$ cat config.mk
export PLATFORM = ihp-sg13g2
export DESIGN_NAME = spi_slave_core_flat
export DESIGN_NICKNAME = d
export VERILOG_FILES = /design/src/rtl/spi_slave_core_if.sv /design/src/rtl/spi_slave_core.sv /design/src/flat_wrapper.sv
export SDC_FILE = /design/constraint.sdc
export NUM_CORES = 1
export LEC_CHECK = 0
export ABC_AREA = 1
export BUFFER_PORTS_ARGS = -buffer_cell sg13g2_buf_1
export CAP_MARGIN = 20
export CORE_MARGIN = 25
export CORE_UTILIZATION = 57
export DETAILED_ROUTE_END_ITERATION = 7
export GPL_TIMING_DRIVEN = 0
export PLACE_DENSITY = 0.81
export RECOVER_POWER = 100
export SLEW_MARGIN = 10
export SYNTH_ARGS = -nofsm -noshare
export SYNTH_HDL_FRONTEND = slang
export SYNTH_SLANG_ARGS = --single-unit
export TNS_END_PERCENT = 30
$ cat constraint.sdc
create_clock -name clk_i -period 2.7 [get_ports clk_i]
set_input_delay 0.135 -clock clk_i [delete_from_list [all_inputs] [get_ports clk_i]]
set_output_delay 0.135 -clock clk_i [all_outputs]
set_load 0.01 [all_outputs]
$ cat src/rtl/spi_slave_core_if.sv
// Pins, configuration and FIFO handshakes of the SPI target core.
// crc_o exists only when SPI_SLV_CRC8_EN is defined.
interface spi_slave_core_if;
   logic        cpol_i;
   logic        cpha_i;
   logic        lsb_i;
   logic [1:0]  dtb_i;
   logic        en_i;
   logic        spi_sck_i;
   logic        spi_nss_i;
   logic        spi_mosi_i;
   logic        spi_miso_o;
   logic        spi_miso_en_o;
   logic        tx_valid_i;
   logic        tx_ready_o;
   logic [31:0] tx_data_i;
   logic        rx_valid_o;
   logic        rx_ready_i;
   logic [31:0] rx_data_o;
   logic        busy_o;
   logic        ovr_o;
   logic        udr_o;
   logic        fre_o;
`ifdef SPI_SLV_CRC8_EN
   logic [7:0]  crc_o;
`endif

   modport slave (
`ifdef SPI_SLV_CRC8_EN
      output crc_o,
`endif
      input  cpol_i, cpha_i, lsb_i, dtb_i, en_i,
      input  spi_sck_i, spi_nss_i, spi_mosi_i,
      output spi_miso_o, spi_miso_en_o,
      input  tx_valid_i, tx_data_i,
      output tx_ready_o,
      output rx_valid_o, rx_data_o,
      input  rx_ready_i,
      output busy_o, ovr_o, udr_o, fre_o
   );

   modport master (
`ifdef SPI_SLV_CRC8_EN
      input  crc_o,
`endif
      output cpol_i, cpha_i, lsb_i, dtb_i, en_i,
      output spi_sck_i, spi_nss_i, spi_mosi_i,
      input  spi_miso_o, spi_miso_en_o,
      output tx_valid_i, tx_data_i,
      input  tx_ready_o,
      input  rx_valid_o, rx_data_o,
      output rx_ready_i,
      input  busy_o, ovr_o, udr_o, fre_o
   );
endinterface

$ cat src/rtl/spi_slave_core.sv
// SPI target engine: oversamples SCK/NSS/MOSI in clk_i, exchanges words over valid/ready.
// Optional CRC-8 over received MOSI bits when SPI_SLV_CRC8_EN is defined.
module spi_slave_core #(
   parameter int SYNC_STAGES = 2
) (
   input  logic            clk_i,
   input  logic            rst_i,
   spi_slave_core_if.slave bus
);
   // state   | meaning
   // S_IDLE  | waiting for NSS fall with en_i high; MISO tri-stated
   // S_LOAD  | one cycle: fetch first TX word, present its first bit
   // S_SHIFT | frame active: sample MOSI / advance MISO on SCK edges
   typedef enum logic [1:0] {S_IDLE, S_LOAD, S_SHIFT} state_t;

   state_t                 r_state;
   state_t                 w_state_nxt;
   logic [SYNC_STAGES-1:0] r_sck_sync;
   logic [SYNC_STAGES-1:0] r_nss_sync;
   logic [SYNC_STAGES-1:0] r_mosi_sync;
   logic                   r_sck_q;
   logic                   r_nss_q;
   logic                   r_cpol;
   logic                   r_cpha;
   logic                   r_lsb;
   logic [1:0]             r_dtb;
   logic [4:0]             r_cnt;
   logic [4:0]             r_idx;
   logic [31:0]            r_rx_sr;
   logic [31:0]            r_txw;
   logic [31:0]            r_rx_data;
   logic                   r_fetch;
   logic                   r_miso;
   logic                   r_rx_valid;
   logic                   r_ovr;
   logic                   r_udr;
   logic                   r_fre;

   logic                   w_sck_s;
   logic                   w_nss_s;
   logic                   w_mosi_s;
   logic                   w_rise;
   logic                   w_fall;
   logic                   w_lead;
   logic                   w_trail;
   logic                   w_start;
   logic                   w_abort;
   logic                   w_in_shift;
   logic                   w_sample;
   logic                   w_shift;
   logic                   w_last;
   logic                   w_fetch;
   logic                   w_pop;
   logic                   w_udr;
   logic [4:0]             w_lm1;
   logic [31:0]            w_new_word;
   logic [31:0]            w_rx_next;

   function automatic logic bit_sel(input logic [31:0] word, input logic [4:0] idx,
                                    input logic lsb, input logic [4:0] lm1);
      logic [4:0] pos;
      pos = lsb ? idx : 5'(lm1 - idx);
      return word[pos];
   endfunction

   assign w_sck_s  = r_sck_sync[SYNC_STAGES-1];
   assign w_nss_s  = r_nss_sync[SYNC_STAGES-1];
   assign w_mosi_s = r_mosi_sync[SYNC_STAGES-1];
   assign w_rise   = w_sck_s & ~r_sck_q;
   assign w_fall   = ~w_sck_s & r_sck_q;
   assign w_lead   = r_cpol ? w_fall : w_rise;
   assign w_trail  = r_cpol ? w_rise : w_fall;

   // len-1 = 8*dtb+7, so the last bit index is just {dtb, 3'b111}
   assign w_lm1      = {r_dtb, 3'b111};
   assign w_start    = bus.en_i & ~w_nss_s & r_nss_q;
   assign w_abort    = (r_state != S_IDLE) & (w_nss_s | ~bus.en_i);
   assign w_in_shift = (r_state == S_SHIFT) & ~w_abort;
   assign w_sample   = w_in_shift & (r_cpha ? w_trail : w_lead);
   assign w_shift    = w_in_shift & (r_cpha ? w_lead : w_trail);
   assign w_last     = w_sample & (r_cnt == w_lm1);
   assign w_new_word = bus.tx_valid_i ? bus.tx_data_i : 32'd0;
   assign w_pop      = w_fetch & bus.tx_valid_i;
   assign w_udr      = w_fetch & ~bus.tx_valid_i;

   always_ff @(posedge clk_i or posedge rst_i) begin
      if (rst_i) r_state <= S_IDLE;
      else       r_state <= w_state_nxt;
   end

   always_comb begin
      w_state_nxt = r_state;
      w_fetch     = 1'b0;
      case (r_state)
         S_IDLE:  if (w_start) w_state_nxt = S_LOAD;
         S_LOAD:  begin
            w_fetch     = ~w_abort;
            w_state_nxt = S_SHIFT;
         end
         S_SHIFT: w_fetch = w_shift & r_fetch;
         default: w_state_nxt = S_IDLE;
      endcase
      if (w_abort) w_state_nxt = S_IDLE;
   end

   always_comb begin
      w_rx_next = {r_rx_sr[30:0], w_mosi_s};
      if (r_lsb) begin
         w_rx_next        = r_rx_sr >> 1;
         w_rx_next[w_lm1] = w_mosi_s;
      end
   end

   always_ff @(posedge clk_i or posedge rst_i) begin
      if (rst_i) begin
         r_sck_sync  <= '0;
         r_nss_sync  <= '1;
         r_mosi_sync <= '0;
         r_sck_q     <= 1'b0;
         r_nss_q     <= 1'b1;
      end else begin
         r_sck_sync  <= {r_sck_sync[SYNC_STAGES-2:0], bus.spi_sck_i};
         r_nss_sync  <= {r_nss_sync[SYNC_STAGES-2:0], bus.spi_nss_i};
         r_mosi_sync <= {r_mosi_sync[SYNC_STAGES-2:0], bus.spi_mosi_i};
         r_sck_q     <= w_sck_s;
         r_nss_q     <= w_nss_s;
      end
   end

   always_ff @(posedge clk_i or posedge rst_i) begin
      if (rst_i) begin
         r_cpol     <= 1'b0;
         r_cpha     <= 1'b0;
         r_lsb      <= 1'b0;
         r_dtb      <= 2'd0;
         r_cnt      <= 5'd0;
         r_idx      <= 5'd0;
         r_rx_sr    <= 32'd0;
         r_txw      <= 32'd0;
         r_rx_data  <= 32'd0;
         r_fetch    <= 1'b0;
         r_miso     <= 1'b0;
         r_rx_valid <= 1'b0;
         r_ovr      <= 1'b0;
         r_udr      <= 1'b0;
         r_fre      <= 1'b0;
      end else begin
         r_ovr <= 1'b0;
         r_fre <= 1'b0;
         r_udr <= w_udr;
         if (r_rx_valid && bus.rx_ready_i) r_rx_valid <= 1'b0;
         if (r_state == S_IDLE && w_start) begin
            r_cpol <= bus.cpol_i;
            r_cpha <= bus.cpha_i;
            r_lsb  <= bus.lsb_i;
            r_dtb  <= bus.dtb_i;
         end
         if (w_abort) begin
            r_fre   <= (r_cnt != 5'd0);
            r_cnt   <= 5'd0;
            r_fetch <= 1'b0;
         end
         if (r_state == S_LOAD && !w_abort) begin
            r_rx_sr <= 32'd0;
            r_cnt   <= 5'd0;
            r_fetch <= 1'b0;
            r_txw   <= w_new_word;
            r_miso  <= bit_sel(w_new_word, 5'd0, r_lsb, w_lm1);
            // cpha=1 re-drives bit 0 on the first leading edge
            r_idx   <= r_cpha ? 5'd0 : 5'd1;
         end
         if (w_sample) begin
            r_rx_sr <= w_last ? 32'd0 : w_rx_next;
            r_cnt   <= w_last ? 5'd0 : r_cnt + 5'd1;
            if (w_last) begin
               r_fetch <= 1'b1;
               if (!r_rx_valid || bus.rx_ready_i) begin
                  r_rx_data  <= w_rx_next;
                  r_rx_valid <= 1'b1;
               end else begin
                  r_ovr <= 1'b1;
               end
            end
         end
         if (w_shift) begin
            if (r_fetch) begin
               r_txw   <= w_new_word;
               r_miso  <= bit_sel(w_new_word, 5'd0, r_lsb, w_lm1);
               r_idx   <= 5'd1;
               r_fetch <= 1'b0;
            end else begin
               r_miso <= bit_sel(r_txw, r_idx, r_lsb, w_lm1);
               r_idx  <= (r_idx == w_lm1) ? 5'd0 : r_idx + 5'd1;
            end
         end
      end
   end

`ifdef SPI_SLV_CRC8_EN
   logic [7:0] r_crc;

   always_ff @(posedge clk_i or posedge rst_i) begin
      if (rst_i) begin
         r_crc <= 8'd0;
      end else if (r_state == S_LOAD && !w_abort) begin
         r_crc <= 8'd0;
      end else if (w_sample) begin
         r_crc <= {r_crc[6:0], 1'b0} ^ ((r_crc[7] ^ w_mosi_s) ? 8'h07 : 8'h00);
      end
   end

   assign bus.crc_o = r_crc;
`endif

   assign bus.spi_miso_o    = r_miso;
   assign bus.spi_miso_en_o = (r_state != S_IDLE);
   assign bus.busy_o        = (r_state != S_IDLE);
   assign bus.tx_ready_o    = w_pop;
   assign bus.rx_valid_o    = r_rx_valid;
   assign bus.rx_data_o     = r_rx_data;
   assign bus.ovr_o         = r_ovr;
   assign bus.udr_o         = r_udr;
   assign bus.fre_o         = r_fre;
endmodule

$ cat src/flat_wrapper.sv
// flat-port wrapper written by rule: the top's interface ports become plain ports
module spi_slave_core_flat 
#(
   parameter int SYNC_STAGES = 2
)
  (clk_i, rst_i, bus_cpol_i, bus_cpha_i, bus_lsb_i, bus_dtb_i, bus_en_i, bus_spi_sck_i, bus_spi_nss_i, bus_spi_mosi_i, bus_spi_miso_o, bus_spi_miso_en_o, bus_tx_valid_i, bus_tx_data_i, bus_tx_ready_o, bus_rx_valid_o, bus_rx_data_o, bus_rx_ready_i, bus_busy_o, bus_ovr_o, bus_udr_o, bus_fre_o);
  spi_slave_core_if bus_i ();
  input  logic clk_i;
  input  logic rst_i;
  input wire logic [$bits(bus_i.cpol_i)-1:0] bus_cpol_i;
  input wire logic [$bits(bus_i.cpha_i)-1:0] bus_cpha_i;
  input wire logic [$bits(bus_i.lsb_i)-1:0] bus_lsb_i;
  input wire logic [$bits(bus_i.dtb_i)-1:0] bus_dtb_i;
  input wire logic [$bits(bus_i.en_i)-1:0] bus_en_i;
  input wire logic [$bits(bus_i.spi_sck_i)-1:0] bus_spi_sck_i;
  input wire logic [$bits(bus_i.spi_nss_i)-1:0] bus_spi_nss_i;
  input wire logic [$bits(bus_i.spi_mosi_i)-1:0] bus_spi_mosi_i;
  output wire logic [$bits(bus_i.spi_miso_o)-1:0] bus_spi_miso_o;
  output wire logic [$bits(bus_i.spi_miso_en_o)-1:0] bus_spi_miso_en_o;
  input wire logic [$bits(bus_i.tx_valid_i)-1:0] bus_tx_valid_i;
  input wire logic [$bits(bus_i.tx_data_i)-1:0] bus_tx_data_i;
  output wire logic [$bits(bus_i.tx_ready_o)-1:0] bus_tx_ready_o;
  output wire logic [$bits(bus_i.rx_valid_o)-1:0] bus_rx_valid_o;
  output wire logic [$bits(bus_i.rx_data_o)-1:0] bus_rx_data_o;
  input wire logic [$bits(bus_i.rx_ready_i)-1:0] bus_rx_ready_i;
  output wire logic [$bits(bus_i.busy_o)-1:0] bus_busy_o;
  output wire logic [$bits(bus_i.ovr_o)-1:0] bus_ovr_o;
  output wire logic [$bits(bus_i.udr_o)-1:0] bus_udr_o;
  output wire logic [$bits(bus_i.fre_o)-1:0] bus_fre_o;
  assign bus_i.cpol_i = bus_cpol_i;
  assign bus_i.cpha_i = bus_cpha_i;
  assign bus_i.lsb_i = bus_lsb_i;
  assign bus_i.dtb_i = bus_dtb_i;
  assign bus_i.en_i = bus_en_i;
  assign bus_i.spi_sck_i = bus_spi_sck_i;
  assign bus_i.spi_nss_i = bus_spi_nss_i;
  assign bus_i.spi_mosi_i = bus_spi_mosi_i;
  assign bus_spi_miso_o = bus_i.spi_miso_o;
  assign bus_spi_miso_en_o = bus_i.spi_miso_en_o;
  assign bus_i.tx_valid_i = bus_tx_valid_i;
  assign bus_i.tx_data_i = bus_tx_data_i;
  assign bus_tx_ready_o = bus_i.tx_ready_o;
  assign bus_rx_valid_o = bus_i.rx_valid_o;
  assign bus_rx_data_o = bus_i.rx_data_o;
  assign bus_i.rx_ready_i = bus_rx_ready_i;
  assign bus_busy_o = bus_i.busy_o;
  assign bus_ovr_o = bus_i.ovr_o;
  assign bus_udr_o = bus_i.udr_o;
  assign bus_fre_o = bus_i.fre_o;
  spi_slave_core #(.SYNC_STAGES(SYNC_STAGES)) u_core (.clk_i(clk_i), .rst_i(rst_i), .bus(bus_i));
endmodule
==> results summary <==
The floorplan die height is 189 um. The largest vdd supply drop is 12.3 mV. The transition time at the pin with the least slew margin came out at 0.361 ns. The placeable core area came out at 18900 um2.

In this run the number of H-tree levels came out at 5. The clock network power share is 39.4%. The largest stage delay on the critical path came out at 0.20 ns. The worst setup path is captured at a primary output. Across all hold checks on the routed design, the worst slack comes to 0.0206 ns. The post-synthesis sequential element count is 127. From synthesis to final layout, the design area changed by 27.0%. Entering global routing, the biggest net connects 17 pins. 0 antenna diodes ended up in the layout. The worst-case clock buffer depth is 3.

The initial utilization of the core area, before any placement, comes to 58.5%. By startpoint and endpoint, the worst setup path is classified as reg -> out. The detailed-route wire length is 24.1 mm.

The insertion delay to the later sink of the worst-skew pair is 0.37 ns. The arrival time at the worst endpoint is 1.97 ns. The number of max-fanout violations in the final report is 1. The net switching power is 1270 uW. The detail route stage leaves a number of antenna-violating nets equal to 0. The checks that failed: fanout limit. The largest driver fanout on the critical path came out at 8. Setup repair after global routing left no endpoint under its margin.

The count of final hold-check violations came out at 0. The largest individual stage delay along the critical path comes from the cell sg13g2_dfrbpq_1. The final weighted congestion in routability-driven placement came out at 0.535. The average wire per cell in the routed design is 27.1 um. Grouping stages by cell kind, the critical path spends the most delay in buffers and inverters. Across the run, the number of max-cap violations was 0.

The post-route core utilization came out at 74.3%. The analysis attributes to cell leakage a power of 0.418 uW. The wire length of the first global-routing pass came out at 38.5 mm. The kind of path behind the tightest hold check is in -> reg. The remaining global-route overflow came out at 0. The clock period minus final worst setup slack came out at 2.10 ns. The number of vias per cell after detailed routing is 6.07.

The first-pass iteration count of the detailed router is 4. Leaving out fill and tap cells, the most frequent cell in the layout is sg13g2_buf_1. The site row count came out at 36.

The flow ran to the end, but the final reports show violations. The worst setup path is launched from a register. The overall routing resource usage came out at 9.33%. The maximum clock frequency is 0.476 GHz. The ratio of cells with drive above 1 in the final layout came out at 7.31%.

Internal power comes to 4960 uW. The post-route setup TNS is 0 ns. For this run, the number of Yosys warnings is 1. Clock-pin slew was measured on the worst setup and hold paths at 0.02 ns. The number of antenna violations at the first check in global routing was 0.

TritonCTS created 49 clock buffers. The share of the synthesized area in the top cell type is 56.3%. The proportion of power drawn by flip-flops and latches is 48.2%. Among all flip-flop cells after synthesis, the most frequent one is sg13g2_dfrbpq_1. The switching share of power is 20.4%.

The number of gates resized after CTS was 0. The routed layout has 5394 vias. The count of cell types in the netlist came out at 29. Summing all non-filler instances in the final layout gives an area of 14000 um2.

Between clock sinks in the finished design, the worst skew comes to 0.00907 ns. The count of inserted tapcells came out at 0. The portion of the post-synthesis area used by sequential elements came out at 56.3%.

The startpoint identified for the worst hold timing path is bus_rx_ready_i. The initial detailed-routing violation count came out at 381. The number of endpoints failing setup at the final stage is 0.

The top cell types in the final layout, fill and taps aside, are 163 x sg13g2_buf_1, 131 x sg13g2_nand2_1, 127 x sg13g2_dfrbpq_1. The largest total area in the synthesized netlist belongs to sg13g2_dfrbpq_1. The critical path contains buffers and inverters numbering 7 combined. The start point of the critical path is u_core.r_sck_sync[1].

The die width came out at 189 um. At the worst endpoint, the required time is 2.57 ns. Combinational logic is responsible for 12.4% of the overall power. The number of I/O port buffers is 84.

Synthesis produced 663 cells. In the routed design, unresolved DRC markers number 0. The CTS sink count came out at 127. The power per cell area came out at 444 nW/um2. Measured against its own limit, the worst slew margin works out to 85.6%. The number of global-route vias before repair is 5574. For this run, the post-layout net count is 935.

Averaged over all synthesized cells, the footprint is 16.7 um2. The startpoint identified for the worst register-to-register timing path is u_core.r_sck_sync[1]. The post-route fraction of the period consumed by the critical path is 77.8%. The net count of the mapped netlist is 708. Detailed placement finished with a half-perimeter wire length of 16.8 mm.

The TritonCTS clock tree is built. The mapped cell area is 11000 um2. The I/O pin total is 85. The critical path goes through inv_1, nand3_1, nand3_1, nand2_1, a21oi_1, inv_2, nand2_1, inv_4, nor2_1, nand2_1, buf_1, buf_1, inv_1, buf_1. The number of pins with negative max-slew slack in the final report is 0. The die covers 35800 um2. The area after detailed placement is 12000 um2. Clock tree synthesis selected as its root buffer the cell sg13g2_buf_8.

In the post-synthesis netlist, the biggest area contributors are sg13g2_dfrbpq_1 56%, sg13g2_o21ai_1 8.4%, sg13g2_nand2_1 8.3%.
-- final cells by class --
cell class	count	area [um2]
Sequential cell	127	6220
Fill cell	772	4860
Multi-Input combinational cell	404	3780
Timing Repair Buffer	176	1660
Clock buffer	49	1500
Inverter	96	543
Buffer	36	312
Clock inverter	1	5.44
-- timing repair --
| item | in CTS | in global routing |
|---|---|---|
| setup buffers | 0 | 0 |
| hold buffers | 42 | 0 |
| endpoints found under the hold margin | 41 | 0 |
-- path summary, 6_finish.rpt --
path | cells after the start | end | slack, ns
min in group asynchronous | 3 | u_core.r_rx_sr[25] | 0.29
max in group asynchronous | 6 | u_core.r_rx_sr[7] | 1.72
max reg2reg | 14 | u_core.r_txw[17] | 0.63
min | 3 | u_core.bus.ovr_o | 0.02
max | 14 | bus_tx_ready_o | 0.60
min reg2reg | 0 | u_core.r_nss_sync[1] | 0.19
-- metal layers --
metal,routed length [um],track usage (%),vias up
Metal1,-,-,2718
Metal4,1130,0.173,3
Metal2,12800,24.5,2495
Metal5,21,0,-
Metal3,10100,13.9,178
-- worst reg2reg max path, stage by stage, from the launching register on --
cell	delay, ns
sg13g2_dfrbpq_1	0.20
sg13g2_inv_1	0.07
sg13g2_nand3_1	0.12
sg13g2_nand3_1	0.07
sg13g2_nand2_1	0.07
sg13g2_a21oi_1	0.13
sg13g2_inv_2	0.05
sg13g2_nand2_1	0.11
sg13g2_inv_4	0.05
sg13g2_nor2_1	0.16
sg13g2_nand2_1	0.08
sg13g2_buf_1	0.11
sg13g2_dlygate4sd3_1	0.41
sg13g2_buf_1	0.17
sg13g2_o21ai_1	0.13
-- power groups by stage --
stage / combinational (uW) / sequential (uW) / clock [uW]
2_1_floorplan: 519 / 3000 / 0
3_3_place_gp: 654 / 3030 / 0
3_5_place_dp: 707 / 3020 / 0
4_1_cts: 763 / 3000 / 2450
5_1_grt: 859 / 3020 / 2550
6_report: 772 / 3010 / 2450
-- synth_stat cells, types with 2 or more instances --
| cell | number |
|---|---|
| sg13g2_mux2_1 | 33 |
| sg13g2_nand2_2 | 5 |
| sg13g2_buf_4 | 5 |
| sg13g2_dfrbpq_1 | 127 |
| sg13g2_a21oi_1 | 18 |
| sg13g2_nor3_1 | 10 |
| sg13g2_nand2_1 | 127 |
| sg13g2_nand4_1 | 3 |
| sg13g2_xnor2_1 | 7 |
| sg13g2_buf_1 | 12 |
| sg13g2_buf_2 | 10 |
| sg13g2_inv_1 | 86 |
| sg13g2_nor2_1 | 21 |
| sg13g2_nor3_2 | 2 |
| sg13g2_o21ai_1 | 102 |
| sg13g2_a21o_1 | 3 |
| sg13g2_buf_8 | 9 |
| sg13g2_inv_2 | 8 |
| sg13g2_nor2_2 | 2 |
| sg13g2_nand3b_1 | 5 |
| sg13g2_nand3_1 | 47 |
| sg13g2_and2_1 | 3 |
| sg13g2_inv_4 | 2 |
| sg13g2_nand2b_1 | 11 |
-- logic make-up (layout without fill, tap and decap cells) --
kind of cell	count (synthesis)	count (layout)	synth area share (%)
muxes	33	33	5.42
and+or+nand+nor	238	238	17.6
buffers and inverters	132	358	9.15
xor gates and xnor gates	8	8	1.05
AOI/OAI and AO/OA	125	125	10.4
DFF	127	127	56.3
-- stage by stage --
stage | power, uW | instances | worst slack, ns
after floorplan | 3520 | 663 | 0.185
after global placement | 3690 | 747 | -0.590
after detailed placement | 3730 | 797 | 1.00
after CTS | 6220 | 889 | 0.826
after global routing | 6430 | 889 | 0.367
final | 6230 | 889 | 0.599
-- sequential cells by signal, summed over array words and instances (netlist names), 5 cells and up --
register	cells
u_core.bus.rx_data_o	32
u_core.r_cnt	5
u_core.r_idx	5
u_core.r_rx_sr	32
u_core.r_txw	32
(Power assumes the default switching activity.)
